--- config.mk ---
export PLATFORM = ihp-sg13g2
export DESIGN_NAME = pipeline_ctrl
export DESIGN_NICKNAME = d
export VERILOG_FILES = /design/src/rtl/pipeline_ctrl_pkg.sv /design/src/rtl/pipeline_ctrl_hazard_detect.sv /design/src/rtl/pipeline_ctrl.sv
export SDC_FILE = /design/constraint.sdc
export NUM_CORES = 1
export LEC_CHECK = 0
export BUFFER_PORTS_ARGS = -buffer_cell sg13g2_buf_2
export CORE_AREA = 18 18 86 89
export CTS_BUF_LIST = sg13g2_buf_4
export CTS_CLUSTER_DIAMETER = 200
export DETAILED_ROUTE_END_ITERATION = 12
export DIE_AREA = 0 0 104 107
export MAX_ROUTING_LAYER = Metal4
export PLACE_DENSITY = 0.95
export SLEW_MARGIN = 20
export SYNTH_ARGS = -nofsm -noshare
export SYNTH_HDL_FRONTEND = slang
export SYNTH_HIERARCHICAL = 1
export SYNTH_SLANG_ARGS = --single-unit
--- constraint.sdc ---
create_clock -name clk -period 1.7 [get_ports clk]
set_input_delay 0.17 -clock clk [delete_from_list [all_inputs] [get_ports clk]]
set_output_delay 0.17 -clock clk [all_outputs]
set_load 0.05 [all_outputs]
--- src/rtl/pipeline_ctrl_pkg.sv ---
// Shared definitions for the pipeline stall/flush sequencer: FSM state
// encodings and the register-address constants used by hazard detection.
package pipeline_ctrl_pkg;

    localparam int REG_ADDR_W = 5;
    localparam logic [REG_ADDR_W-1:0] REG_X0 = 5'd0;

    typedef enum logic [1:0] {
        ST_INIT     = 2'b00,
        ST_RUN      = 2'b01,
        ST_MEM_WAIT = 2'b10,
        ST_HALT     = 2'b11
    } ctrl_state_e;

endpackage

--- src/rtl/pipeline_ctrl_hazard_detect.sv ---
// Load-use hazard detection: the instruction in EX is a load whose
// destination is read by the instruction in ID. Writes to x0 never hazard.
module pipeline_ctrl_hazard_detect
    import pipeline_ctrl_pkg::*;
(
    input  logic [REG_ADDR_W-1:0] rs1_addr,
    input  logic [REG_ADDR_W-1:0] rs2_addr,
    input  logic                  rs1_used,
    input  logic                  rs2_used,
    input  logic                  ex_mem_read,
    input  logic [REG_ADDR_W-1:0] ex_rd_addr,
    output logic                  load_use
);

    logic rs1_hit;
    logic rs2_hit;

    assign rs1_hit  = rs1_used && (rs1_addr == ex_rd_addr);
    assign rs2_hit  = rs2_used && (rs2_addr == ex_rd_addr);
    assign load_use = ex_mem_read && (ex_rd_addr != REG_X0) && (rs1_hit || rs2_hit);

endmodule

--- src/rtl/pipeline_ctrl.sv ---
// Stall/flush sequencer for the 5-stage pipeline. Optional performance
// counters are built only when PIPE_CTRL_PERF_CNT_EN is defined.
//
// state    | meaning
// INIT     | flushing all stage registers to bubbles after reset
// RUN      | normal issue; redirect / load-use / memory-wait resolution
// MEM_WAIT | pipeline frozen until data memory completes
// HALT     | memory timeout; everything held, exit only via reset
module pipeline_ctrl
    import pipeline_ctrl_pkg::*;
#(
    parameter int PIPE_DEPTH  = 4,
    parameter int MEM_TIMEOUT = 64,
    parameter int CNT_W       = 32
) (
    input  logic             clk,
    input  logic             rst_n,
    input  logic [4:0]       id_rs1_addr_i,
    input  logic [4:0]       id_rs2_addr_i,
    input  logic             id_rs1_used_i,
    input  logic             id_rs2_used_i,
    input  logic             ex_mem_read_i,
    input  logic [4:0]       ex_rd_addr_i,
    input  logic             ex_redirect_i,
    input  logic             mem_req_i,
    input  logic             mem_ready_i,
    output logic             pc_write_o,
    output logic             if_id_write_o,
    output logic             if_id_flush_o,
    output logic             id_ex_write_o,
    output logic             id_ex_flush_o,
    output logic             ex_mem_write_o,
    output logic             mem_wb_flush_o,
    output logic             halted_o,
    output logic             mem_err_o,
    output logic [CNT_W-1:0] stall_cnt_o,
    output logic [CNT_W-1:0] flush_cnt_o
);

    localparam int INIT_W = (PIPE_DEPTH > 1) ? $clog2(PIPE_DEPTH) : 1;
    localparam logic [INIT_W-1:0] INIT_LAST = INIT_W'((PIPE_DEPTH > 0) ? PIPE_DEPTH - 1 : 0);
    localparam int WAIT_W = (MEM_TIMEOUT > 0) ? $clog2(MEM_TIMEOUT + 1) : 1;
    // Halt when the wait count would reach MEM_TIMEOUT on this not-ready cycle.
    localparam logic [WAIT_W-1:0] WAIT_LAST = WAIT_W'((MEM_TIMEOUT > 0) ? MEM_TIMEOUT - 1 : 0);

    ctrl_state_e       state, state_nxt;
    logic [INIT_W-1:0] init_cnt, init_cnt_nxt;
    logic [WAIT_W-1:0] wait_cnt, wait_cnt_nxt;
    logic              mem_err, mem_err_nxt;
    logic              load_use;
    logic              frozen;

    pipeline_ctrl_hazard_detect u_hazard_detect (
        .rs1_addr    (id_rs1_addr_i),
        .rs2_addr    (id_rs2_addr_i),
        .rs1_used    (id_rs1_used_i),
        .rs2_used    (id_rs2_used_i),
        .ex_mem_read (ex_mem_read_i),
        .ex_rd_addr  (ex_rd_addr_i),
        .load_use    (load_use)
    );

    always_ff @(posedge clk or negedge rst_n) begin
        if (!rst_n) begin
            state    <= ST_INIT;
            init_cnt <= '0;
            wait_cnt <= '0;
            mem_err  <= 1'b0;
        end else begin
            state    <= state_nxt;
            init_cnt <= init_cnt_nxt;
            wait_cnt <= wait_cnt_nxt;
            mem_err  <= mem_err_nxt;
        end
    end

    assign frozen = ((state == ST_RUN) && mem_req_i && !mem_ready_i) ||
                    ((state == ST_MEM_WAIT) && !mem_ready_i);

    always_comb begin
        state_nxt      = state;
        init_cnt_nxt   = init_cnt;
        wait_cnt_nxt   = wait_cnt;
        mem_err_nxt    = mem_err;
        pc_write_o     = 1'b0;
        if_id_write_o  = 1'b0;
        if_id_flush_o  = 1'b1;
        id_ex_write_o  = 1'b0;
        id_ex_flush_o  = 1'b1;
        ex_mem_write_o = 1'b0;
        mem_wb_flush_o = 1'b1;
        halted_o       = 1'b0;

        unique case (state)
            ST_INIT: begin
                if (init_cnt == INIT_LAST) begin
                    state_nxt    = ST_RUN;
                    init_cnt_nxt = '0;
                end else begin
                    init_cnt_nxt = init_cnt + 1'b1;
                end
            end
            ST_RUN, ST_MEM_WAIT: begin
                if (frozen) begin
                    if_id_flush_o = 1'b0;
                    id_ex_flush_o = 1'b0;
                    if (state == ST_RUN) begin
                        state_nxt    = ST_MEM_WAIT;
                        wait_cnt_nxt = WAIT_W'(1);
                    end else if ((MEM_TIMEOUT != 0) && (wait_cnt >= WAIT_LAST)) begin
                        state_nxt    = ST_HALT;
                        mem_err_nxt  = 1'b1;
                        wait_cnt_nxt = wait_cnt + 1'b1;
                    end else begin
                        wait_cnt_nxt = wait_cnt + 1'b1;
                    end
                end else begin
                    pc_write_o     = 1'b1;
                    if_id_write_o  = 1'b1;
                    if_id_flush_o  = 1'b0;
                    id_ex_write_o  = 1'b1;
                    id_ex_flush_o  = 1'b0;
                    ex_mem_write_o = 1'b1;
                    mem_wb_flush_o = 1'b0;
                    // A redirect squashes the ID instruction, so its hazard is moot.
                    if (ex_redirect_i) begin
                        if_id_flush_o = 1'b1;
                        id_ex_flush_o = 1'b1;
                    end else if (load_use) begin
                        pc_write_o    = 1'b0;
                        if_id_write_o = 1'b0;
                        id_ex_flush_o = 1'b1;
                    end
                    state_nxt    = ST_RUN;
                    wait_cnt_nxt = '0;
                end
            end
            ST_HALT: begin
                halted_o = 1'b1;
            end
            default: begin
                state_nxt = ST_HALT;
            end
        endcase
    end

    assign mem_err_o = mem_err;

`ifdef PIPE_CTRL_PERF_CNT_EN
    logic [CNT_W-1:0] stall_cnt;
    logic [CNT_W-1:0] flush_cnt;
    logic             run_like;

    assign run_like = (state == ST_RUN) || (state == ST_MEM_WAIT);

    always_ff @(posedge clk or negedge rst_n) begin
        if (!rst_n) begin
            stall_cnt <= '0;
            flush_cnt <= '0;
        end else begin
            if (run_like && !pc_write_o && (stall_cnt != '1)) begin
                stall_cnt <= stall_cnt + 1'b1;
            end
            if (run_like && pc_write_o && ex_redirect_i && (flush_cnt != '1)) begin
                flush_cnt <= flush_cnt + 1'b1;
            end
        end
    end

    assign stall_cnt_o = stall_cnt;
    assign flush_cnt_o = flush_cnt;
`else
    assign stall_cnt_o = '0;
    assign flush_cnt_o = '0;
`endif

endmodule

# After elaboration in Yosys (flattened, before gate mapping)
# Cells that the tools add are included.
dict set report totals {
  ff_bits 12
  input_bits 23
  out_inout_bits 73
  word_cells 56
}
dict set report classes {
  add_sub_neg 2
  n_lt_le_gt_ge 1
  eq_ne 8
  n_mux 24
  bitwise 1
  n_reduce_logical 16
}
# cell n
set op_table {}
lappend op_table {{$mux W1} 16}
lappend op_table {{$mux W7} 2}
lappend op_table {{$eq A5 B5 Y1} 2}
lappend op_table {{$mux W2} 5}
lappend op_table {{$add A7 B1 Y7 const B} 1}
lappend op_table {{$ge A7 B6 Y1 const B} 1}
lappend op_table {{$logic_and A1 B1 Y1} 7}
lappend op_table {{$eq A2 B2 Y1 const B} 3}
lappend op_table {{$reduce_bool A5 Y1} 1}
lappend op_table {{$ne A4 B4 Y1 const B} 1}
lappend op_table {{$pmux W2 S2} 1}
lappend op_table {{$reduce_and A4 Y1} 1}
lappend op_table {{$reduce_and A3 Y1} 1}
lappend op_table {{$add A2 B1 Y2 const B} 1}
lappend op_table {{$eq A2 B1 Y1 const B} 1}
lappend op_table {{$logic_not A2 Y1} 1}
lappend op_table {{$logic_or A1 B1 Y1} 2}
lappend op_table {{$ne A2 B2 Y1 const B} 1}
lappend op_table {{$reduce_bool A2 Y1} 1}
lappend op_table {{$reduce_or A2 Y1} 1}
lappend op_table {{$logic_not A1 Y1} 1}
lappend op_table {{$not A1 Y1} 1}

# Depth between registers and ports, before layout
# Gate-level depths: netlist (run 1).
dict set report logic_depth {
  depth_word 8
  mapped_depth 7
  ltp_nobuf 7
}

# Hierarchy
# Netlist (run 1), hierarchy kept.
# module instances cells_each area_each_um2 seq_area_each_um2
set modules_own_cells {}
lappend modules_own_cells {pipeline_ctrl 1 161 1852.3 587.9}
lappend modules_own_cells {pipeline_ctrl_hazard_detect 1 17 239.5 0.0}

# Worst setup path after synthesis (run 1)
# OpenSTA, ideal clock, no wires.
dict set report synth_timing {
  path_kind {input port to output port}
  from {input mem_ready_i}
  to {output pc_write_o}
  t_arrival_ns 1.299
  t_required_ns 1.530
  setup_slack_ns 0.231
  stages 6
  n_path_buf 2
  path_cell_list {buf_4 -> nor2b_1 -> nand2b_1 -> mux2_2 -> a21oi_1 -> buf_1}
}
dict set report synth_via {
  elab_chain_cells 5
  elab_cells_between_ends 6
  cone_classes {2 x mux; 4 x reduce/logical}
}
# item line
set synth_rtl {}
lappend synth_rtl {{from (decl)} pipeline_ctrl.sv:26} ;# input logic mem_ready_i,
lappend synth_rtl {{$logic_not A1 Y1 *} {pipeline_ctrl.sv:77, pipeline_ctrl.sv:78}}
lappend synth_rtl {{$logic_and A1 B1 Y1, on equally long branches} {pipeline_ctrl.sv:77, pipeline_ctrl.sv:78}}
lappend synth_rtl {{$logic_or A1 B1 Y1 *} pipeline_ctrl.sv:77} ;# assign frozen = ((state == ST_RUN) && mem_req_i && !mem_ready_i) ||
lappend synth_rtl {{$mux W1 * (2 in a row)} n/a}
lappend synth_rtl {{to (decl)} pipeline_ctrl.sv:27} ;# output logic pc_write_o,
# Every way passes the cells marked *; elsewhere a longest branch is shown, timed or not.

# Worst setup path in the final report (run 1)
dict set report layout_timing {
  from {input ex_rd_addr_i[1]}
  to {output id_ex_flush_o}
}
dict set report layout_via {
  elab_chain_cells 8
  elab_cells_between_ends 12
  cone_classes {2 x eq/ne; 4 x mux; 6 x reduce/logical}
}
# item line
set layout_rtl {}
lappend layout_rtl {{from (decl)} pipeline_ctrl.sv:23} ;# input logic [4:0] ex_rd_addr_i,
lappend layout_rtl {{$eq A5 B5 Y1, on equally long branches} {pipeline_ctrl_hazard_detect.sv:18, pipeline_ctrl_hazard_detect.sv:19}}
lappend layout_rtl {{$logic_and A1 B1 Y1, on equally long branches} {pipeline_ctrl_hazard_detect.sv:18, pipeline_ctrl_hazard_detect.sv:19}}
lappend layout_rtl {{$logic_or A1 B1 Y1} pipeline_ctrl_hazard_detect.sv:20} ;# assign load_use = ex_mem_read && (ex_rd_addr != REG_X0) && (rs1_hit || rs2_hit);
lappend layout_rtl {{$logic_and A1 B1 Y1 *} pipeline_ctrl_hazard_detect.sv:20}
lappend layout_rtl {{via load_use} pipeline_ctrl.sv:50} ;# logic load_use;
lappend layout_rtl {{$mux W1 *} pipeline_ctrl.sv:129} ;# end else if (load_use) begin
lappend layout_rtl {{$mux W1 *} pipeline_ctrl.sv:126} ;# if (ex_redirect_i) begin
lappend layout_rtl {{$mux W1 *} pipeline_ctrl.sv:104} ;# if (frozen) begin
lappend layout_rtl {{$mux W1 *} pipeline_ctrl.sv:94} ;# unique case (state)
lappend layout_rtl {{to (decl)} pipeline_ctrl.sv:31} ;# output logic id_ex_flush_o,
# The timed path passes the listed nets; every way through them passes the cells marked *.

==> results of run 1 <==
## power by group through the flow
stage	Sequential (mW)	Combinational, mW	Clock [mW]
floorplan	0.499	0.530	0
global placement	0.523	0.607	0
detailed placement	0.525	0.616	0
CTS	0.520	0.619	0.127
global route	0.528	0.670	0.142
finish	0.520	0.628	0.124
## cell type report
| cell class | instances | area, sq um |
|---|---|---|
| inverter | 9 | 50.8 |
| timing repair buffer | 38 | 332 |
| sequential | 12 | 588 |
| fill | 271 | 2230 |
| tie | 64 | 464 |
| clock buffer | 3 | 43.5 |
| multi-input combinational | 84 | 896 |
## Yosys cell counts (2+ instances only)
cell,instances,area (sq um)
buf_1,68,494
o21ai_1,14,127
dfrbpq_1,12,588
nand3_1,9,81.6
xor2_1,9,131
a21oi_1,8,72.6
inv_1,8,43.5
nor2_1,7,50.8
nor3_1,6,54.4
a22oi_1,5,54.2
xnor2_1,4,58.1
and2_1,3,27.2
nand2b_1,3,27.2
a21o_1,2,25.4
buf_2,2,18.1
nand2_1,2,14.5
nand4_1,2,21.8
nor2b_1,2,18.1
nor4_2,2,43.5
## layer usage
metal | GRT usage | up-vias | wire [um]
Metal3 | 0.0922 | 37 | 2160
Metal1 | - | 528 | -
Metal5 | - | - | 0
Metal2 | 0.162 | 428 | 2500
Metal4 | 0.00229 | 0 | 161
## logic make-up after synthesis
family                    synth area share
AOI/OAI and AO/OA                    0.133
xor gates and xnor gates            0.0902
buffers and inverters                0.287
DFF                                  0.281
muxes                              0.00954
other                              0.00347
and+or+nand+nor                      0.195
## registers in the layout (all words and copies together) (netlist names)
signal / count
wait_cnt: 7
init_cnt: 2
state: 2
mem_err_o: 1
## final timing paths
path / startpoint / endpoint / slack, ns / depth (start not counted)
max: ex_rd_addr_i[1] / id_ex_flush_o / 0.40 / 9
min in group clk: mem_ready_i / state[1] / 0.24 / 4
min: rst_n / wait_cnt[3] / 0.21 / 1
max in group asynchronous: rst_n / wait_cnt[6] / 1.23 / 2
min reg2reg: init_cnt[1] / init_cnt[1] / 0.28 / 1
max reg2reg: state[1] / wait_cnt[6] / 0.60 / 6
## through the flow
step | area, sq um | hold WS [ns] | std cells | utilization
finish | 2380 | 0.213 | 210 | 0.516
detailed placement | 2330 | 0.276 | 207 | 0.506
floorplan | 2550 | 0.261 | 241 | -
global route | 2380 | 0.215 | 210 | 0.516
CTS | 2380 | 0.211 | 210 | 0.516
global placement | 2330 | 0.273 | 207 | 0.506
## critical path, stage by stage
cell	delay, ns
buf_2	0.08
xor2_1	0.11
nor4_2	0.15
nand3_1	0.10
a21oi_1	0.14
o21ai_1	0.08
a21o_1	0.12
nand3b_1	0.04
buf_2	0.15
==> results.cfg, run 1 <==
[outcome]
status = completed

[clock_network]
cts_resized = 0
clock-sinks = 12
clkLatencyLatePin_ns = 0.17
cts_hold_buf = 0
cts_buffers = 3
cts.path.max_buffers = 2
ctsHtreeMaxLevel = 1
clk_pin_slew_ns = 0.04
post-cts-setup-buffers = 0
tritoncts = built
cts_root_buf = buf_4

[synth]
ys.flop_type = dfrbpq_1
ys_warn_count = 4
synth-seq-cells = 12
ys_seq_area_frac = 0.281
synth_cells = 178
synth_area_per_cell_sq_um = 11.8
netlist_area_sq_mm = 0.00209
yosysUniqueCellTypes = 29

[sta]
fin_crit_ns = 1.30
maxClockFrequency_mhz = 766
worstMarginPinSlew_ns = 0.185
relSlewSlack = 0.926
fin_setup_tns_ns = 0
period_share = 0.768
skew_ns = 0.00437
worst_slack_ns = 0.395
hold_violations = 0
grt_setup_unrepaired = false
final_max_slew_viol_count = 0
drv_fanout = 0
setup_violations = 0

[place]
place_congestion = 0.744
io_buffers = 31
hpwl_um = 4160
pre_cts_ws_ns = 0.406

[power_and_ir_drop]
swShare = 0.457
p_leak_nw = 148
p_int_uw = 691
p_switching_uw = 581
power_density_mw_per_mm2 = 536
max-vdd-ir-drop_uv = 3000
finalPower_mw = 1.27
p_seq_frac = 0.409
p_clk_frac = 0.097
p_comb_frac = 0.494

[finish]
fin_nets = 235
antenna_cells = 0
syn_to_final_growth_pct = 13.5
drive_gt1_frac = 0.186
layout_common_cells = tielo (64), buf_2 (31), o21ai_1 (14)
mostFrequentLayoutCell = tielo

[critical_path]
endpoint_kind = output pin
cp.arrival_ns = 1.13
worstPathMaxFanout = 3
required_ns = 1.53
start_kind = input pin
critPathKind = in -> out

[grt]
overflow = 0
antenna_found_initial = 0
grt_pass1_vias = 1045
grt_pass1_wl_um = 7290
grt_max_degree = 9
grt_usage = 0.0863

[die]
io-pin-count = 96
tapCellCount = 0
die_w_um = 104
coreArea_sq_mm = 0.00460
die_area_sq_mm = 0.0111
die_h_um = 107
rows = 18
start_util = 0.454

[route]
viasPerCell = 4.73
routedWlPerCell_um = 22.9
drc_errors = 0
vias = 993
drt_iter0_drc = 100
routed_wl_um = 4810
ant_nets = 0
firstDrtPassIters = 4

[worst_hold_path]
worstHoldPathType = in -> async

[flow_run]
maxCapViolCount = 0
Power figures use the tool's default switching activity.
==> inputs of run 2 (changes only) <==
CORE_AREA = 18 18 88 91   (was 18 18 86 89)
DIE_AREA = 0 0 106 109   (was 0 0 104 107)
PLACE_DENSITY = 0.91   (was 0.95)
clock period = 1.4 ns   (was 1.7 ns; I/O delays follow)
==> results.cfg, run 2 (synthesis results as in run 1) <==
[sta]
period_share = 0.911
grt_setup_unrepaired = false
worstMarginPinSlew_ns = 0.199
relSlewSlack = 0.921
maxClockFrequency_mhz = 784
final_max_slew_viol_count = 0
skew_ns = 0.00373
holdWs_ns = 0.199
setup_violations = 0
fin_setup_tns_ns = 0
drv_fanout = 0
hold_violations = 0
fin_crit_ns = 1.27

[finish]
top_regs = wait_cnt x7, init_cnt x2, state x2
syn_to_final_growth_pct = 13.9
seq_area_sq_um = 588
layout_common_cells = tielo (64), buf_2 (32), o21ai_1 (14)
drive_gt1_frac = 0.195
largest_reg_flops = 7
fill_cells = 304
mostFrequentLayoutCell = tielo
largest-register = wait_cnt
fin_nets = 235
utilization = 0.477
antenna_cells = 0
multi_input_area_sq_um = 902
fin_cells = 210

[flow_run]
maxCapViolCount = 0

[grt]
grt_pass1_vias = 1050
overflow = 0
antenna_found_initial = 0
grt_usage = 0.0813
grt-busiest-layer = Metal2
grt_max_degree = 9
grtUsagemetal2 = 0.147
metal3_usage = 0.0939
grt_pass1_wl_um = 7470
metal4_usage = 0

[clock_network]
clkLatencyLatePin_ns = 0.17
post-cts-setup-buffers = 0
cts_resized = 0
cts_root_buf = buf_4
tritoncts = built
ctsHtreeMaxLevel = 1
clock-sinks = 12
cts_buffers = 3
cts_hold_buf = 0
cts.path.max_buffers = 2
clk_pin_slew_ns = 0.05

[critical_path]
cp.arrival_ns = 1.13
required_ns = 1.26
reg2reg_to = wait_cnt[6]
slowest_stage = nor4_2
r2r_start = wait_cnt[0]
rrSetupSlack_ns = 0.40
path_common_cell = buf_2
endpoint_kind = output pin
crit_chain = buf_2, xor2_1, nor4_2, nand3_1, a21oi_1, o21ai_1, a21o_1, nand3b_1, buf_2
start_kind = input pin
slowest_delay_ns = 0.15
worstPathMaxFanout = 3
reg2reg_depth = 4
critPathKind = in -> out

[route]
drc_errors = 0
viasPerCell = 4.44
routed-wl-metal3_um = 2240
firstDrtPassIters = 4
drt_iter0_drc = 36
routedWlPerCell_um = 23.3
wl_metal4_um = 20
routed_wl_um = 4900
vias = 932
ant_nets = 0
metal2_length_um = 2640

[die]
rows = 19
start_util = 0.419
die_w_um = 106
tapCellCount = 0
die_h_um = 109
coreArea_sq_mm = 0.00500
io-pin-count = 96
die_area_sq_mm = 0.0116

[place]
io_buffers = 31
place_congestion = 0.753
hpwl_um = 4240
post-place-cells = 207

[power_and_ir_drop]
max-vdd-ir-drop_uv = 2560
power_density_mw_per_mm2 = 649
finalPower_mw = 1.55
p_leak_nw = 171

[outcome]
status = completed

[worst_hold_path]
worstHoldPathType = in -> async
==> run 2: cell types whose count changed in the layout (fill, tap and decap cells not counted) <==
cell | previous run | this run
a21oi_1 | 8 | 7
a21oi_2 | 0 | 1
buf_2 | 31 | 32
buf_1 | 7 | 6
==> run 2: layout make-up <==
type | instances | area share
clock buffers | 3 | 0.0183
inverters | 9 | 0.0213
multi-input cells | 84 | 0.379
flip-flops and latches | 12 | 0.247
tie cells | 64 | 0.195
repair buffers | 38 | 0.140
==> run 2: worst max-delay path: cells and delay by family <==
family / cells / cell delay, ns
buf+inv: 2 / 0.23
compound gates: 3 / 0.36
simple gates: 3 / 0.30
xor+xnor: 1 / 0.11
==> run 2: worst max path at each step <==
stage                    start       endpoint  slack (ns)  cells after the start
2_1_floorplan      mem_ready_i     pc_write_o        0.17                      6
3_3_place_gp   ex_rd_addr_i[1]  id_ex_flush_o        0.15                      9
3_5_place_dp   ex_rd_addr_i[1]  id_ex_flush_o        0.13                      9
4_1_cts        ex_rd_addr_i[1]  id_ex_flush_o        0.13                      9
5_1_grt        ex_rd_addr_i[4]  id_ex_flush_o        0.03                      9
6_report       ex_rd_addr_i[1]  id_ex_flush_o        0.13                      9
==> run 2: report_power, final <==
| part | switching, mW | internal (mW) |
|---|---|---|
| Clock | 0.0721 | 0.0789 |
| Sequential | 0.0648 | 0.568 |
| Combinational | 0.566 | 0.196 |
| Total | 0.703 | 0.842 |
==> run 2: metrics by stage <==
stage / area [sq um] / setup slack (ns)
after floorplan: 2550 / 0.174
after global placement: 2340 / 0.149
after detailed placement: 2340 / 0.129
after CTS: 2380 / 0.127
after global routing: 2380 / 0.0307
final: 2380 / 0.125
==> run 2: metal layers <==
| layer | share of wire | up-vias |
|---|---|---|
| Metal1 | - | 531 |
| Metal2 | 0.54 | 395 |
| Metal5 | 0 | - |
| Metal4 | 0.0041 | 0 |
| Metal3 | 0.46 | 6 |
==> inputs of run 3 (changes only) <==
ABC_AREA = 1   (was unset)
PLACE_DENSITY = 0.89   (was 0.91)
==> results.cfg, run 3 <==
[worst_hold_path]
worstHoldPathType = in -> async

[synth]
synth_comb_area_leader = buffers and inverters
synth-simple-area-share = 0.247
synthMuxAreaShare = 0
ys.flop_type = dfrbpq_1
synth_top_area_frac = 0.295
synth-xor-area-share = 0.0364
yosys-top-cells-area = dfrbpq_1 (29%), buf_1 (24%), nand2_1 (6.2%), inv_1 (4.9%), nand3_1 (4.5%)
synth-seq-cells = 12
ys_warn_count = 4
synth_area_per_cell_sq_um = 10.7
synth_cells = 186
ys_seq_area_frac = 0.295
synth_largest_area_cell = dfrbpq_1
synthTopCellsByCount = buf_1 (66), inv_1 (18), nand2_1 (17), dfrbpq_1 (12)
synth_compound_area_frac = 0.0964
synth_most_common_cell = buf_1
yosysUniqueCellTypes = 24
netlist_area_sq_mm = 0.00199

[grt]
antenna_found_initial = 0
grt_pass1_wl_um = 6670
overflow = 0
grt_usage = 0.0737
grt_max_degree = 8
grt_pass1_vias = 989

[critical_path]
reg2reg_to = state[0]
worstPathMaxFanout = 4
critPathKind = reg -> out
start_kind = register
crit_chain = inv_2, nor2_2, nand3_1, nand2_2, o21ai_1, a21o_1, buf_2
endpoint_kind = output pin
r2r_start = wait_cnt[0]
reg2reg_depth = 6
required_ns = 1.26
cp.arrival_ns = 1.07
slowest_delay_ns = 0.23
path_depth = 7
crit_family = simple AND/OR/NAND/NOR gates
critPathLaunch = state[0]
slowest_stage = dfrbpq_1
endpoint = id_ex_flush_o
rrSetupSlack_ns = 0.53
worst-path-buf-inv = 2

[sta]
worstMarginPinSlew_ns = 0.199
drv_fanout = 0
fin_setup_tns_ns = 0
fin_crit_ns = 1.21
relSlewSlack = 0.921
setup_violations = 0
hold_violations = 0
final_max_slew_viol_count = 0
maxClockFrequency_mhz = 827
holdWs_ns = 0.188
skew_ns = 0.000814
grt_setup_unrepaired = false
period_share = 0.864

[clock_network]
cts_root_buf = buf_4
clock-sinks = 12
cts_resized = 0
post-cts-setup-buffers = 0
cts_buffers = 3
cts.path.max_buffers = 2
ctsHtreeMaxLevel = 1
clkLatencyLatePin_ns = 0.17
cts_hold_buf = 0
tritoncts = built
clk_pin_slew_ns = 0.04

[place]
io_buffers = 31
place_congestion = 0.748
hpwl_um = 4040
place_area_sq_mm = 0.00228

[power_and_ir_drop]
p_comb_frac = 0.287
p_leak_nw = 171
max-vdd-ir-drop_uv = 1830
p_switching_uw = 270
p_seq_frac = 0.535
p_clk_frac = 0.178
power_density_mw_per_mm2 = 353
swShare = 0.331
p_int_uw = 547

[die]
die_h_um = 109
start_util = 0.399
rows = 19
die_w_um = 106
io-pin-count = 96
tapCellCount = 0
die_area_sq_mm = 0.0116
coreArea_sq_mm = 0.00500

[outcome]
status = completed

[finish]
utilization = 0.464
largest-register = wait_cnt
drive_gt1_frac = 0.261
top_regs = wait_cnt x7, init_cnt x2, state x2
layout_common_cells = tielo (64), buf_2 (31), nand2_1 (17), inv_1 (17), dfrbpq_1 (12)
antenna_cells = 0
syn_to_final_growth_pct = 16.3
fin_nets = 243
stdcell_area_sq_mm = 0.00232
largest_reg_flops = 7
mostFrequentLayoutCell = tielo

[route]
drt_iter0_drc = 57
routed_wl_um = 4400
drc_errors = 0
viasPerCell = 4.13
routedWlPerCell_um = 20.2
ant_nets = 0
vias = 900
firstDrtPassIters = 4

[flow_run]
maxCapViolCount = 0
## run 3: layer usage
layer | routed length (um) | part of all wire | up-vias | global-route usage
Metal1 | - | - | 515 | -
Metal2 | 2390 | 0.54 | 366 | 0.136
Metal3 | 1930 | 0.44 | 19 | 0.0830
Metal4 | 83 | 0.019 | 0 | 0
Metal5 | 0 | 0 | - | -
## run 3: cell families (layout without fill, tap and decap cells)
family / count (synthesis) / count (layout)
other: 1 / 64
flip-flops: 12 / 12
buffers and inverters: 92 / 61
XOR/XNOR: 5 / 5
AO/OA/AOI/OAI: 20 / 20
AND/OR/NAND/NOR: 56 / 56
## run 3: power by group through the flow
stage,clock network [mW],registers (mW),logic (mW)
2_1_floorplan,0,0.443,0.226
3_3_place_gp,0,0.443,0.224
3_5_place_dp,0,0.443,0.225
4_1_cts,0.151,0.437,0.225
5_1_grt,0.165,0.437,0.247
6_report,0.146,0.437,0.235
## run 3: final cells by class
cell class,instances,area (sq um)
repair buffers,32,288
flip-flops and latches,12,588
fillers,337,2680
multi-input cells,81,766
clock buffers,3,43.5
inverters,26,169
tie cells,64,464
## run 3: how the worst min path moves through the flow
stage / to / from
detailed placement: wait_cnt[1] / wait_cnt[1]
finish: wait_cnt[4] / rst_n
global route: wait_cnt[4] / rst_n
floorplan: init_cnt[0] / rst_n
global placement: wait_cnt[1] / wait_cnt[1]
CTS: wait_cnt[4] / rst_n
## run 3: metrics by stage
stage                     setup WS [ns]  power (mW)  std cells
after CTS                         0.173       0.813        218
final                             0.191       0.818        218
after global placement            0.350       0.667        215
after floorplan                  0.0482       0.669        249
after global routing             0.0934       0.849        218
after detailed placement          0.364       0.667        215
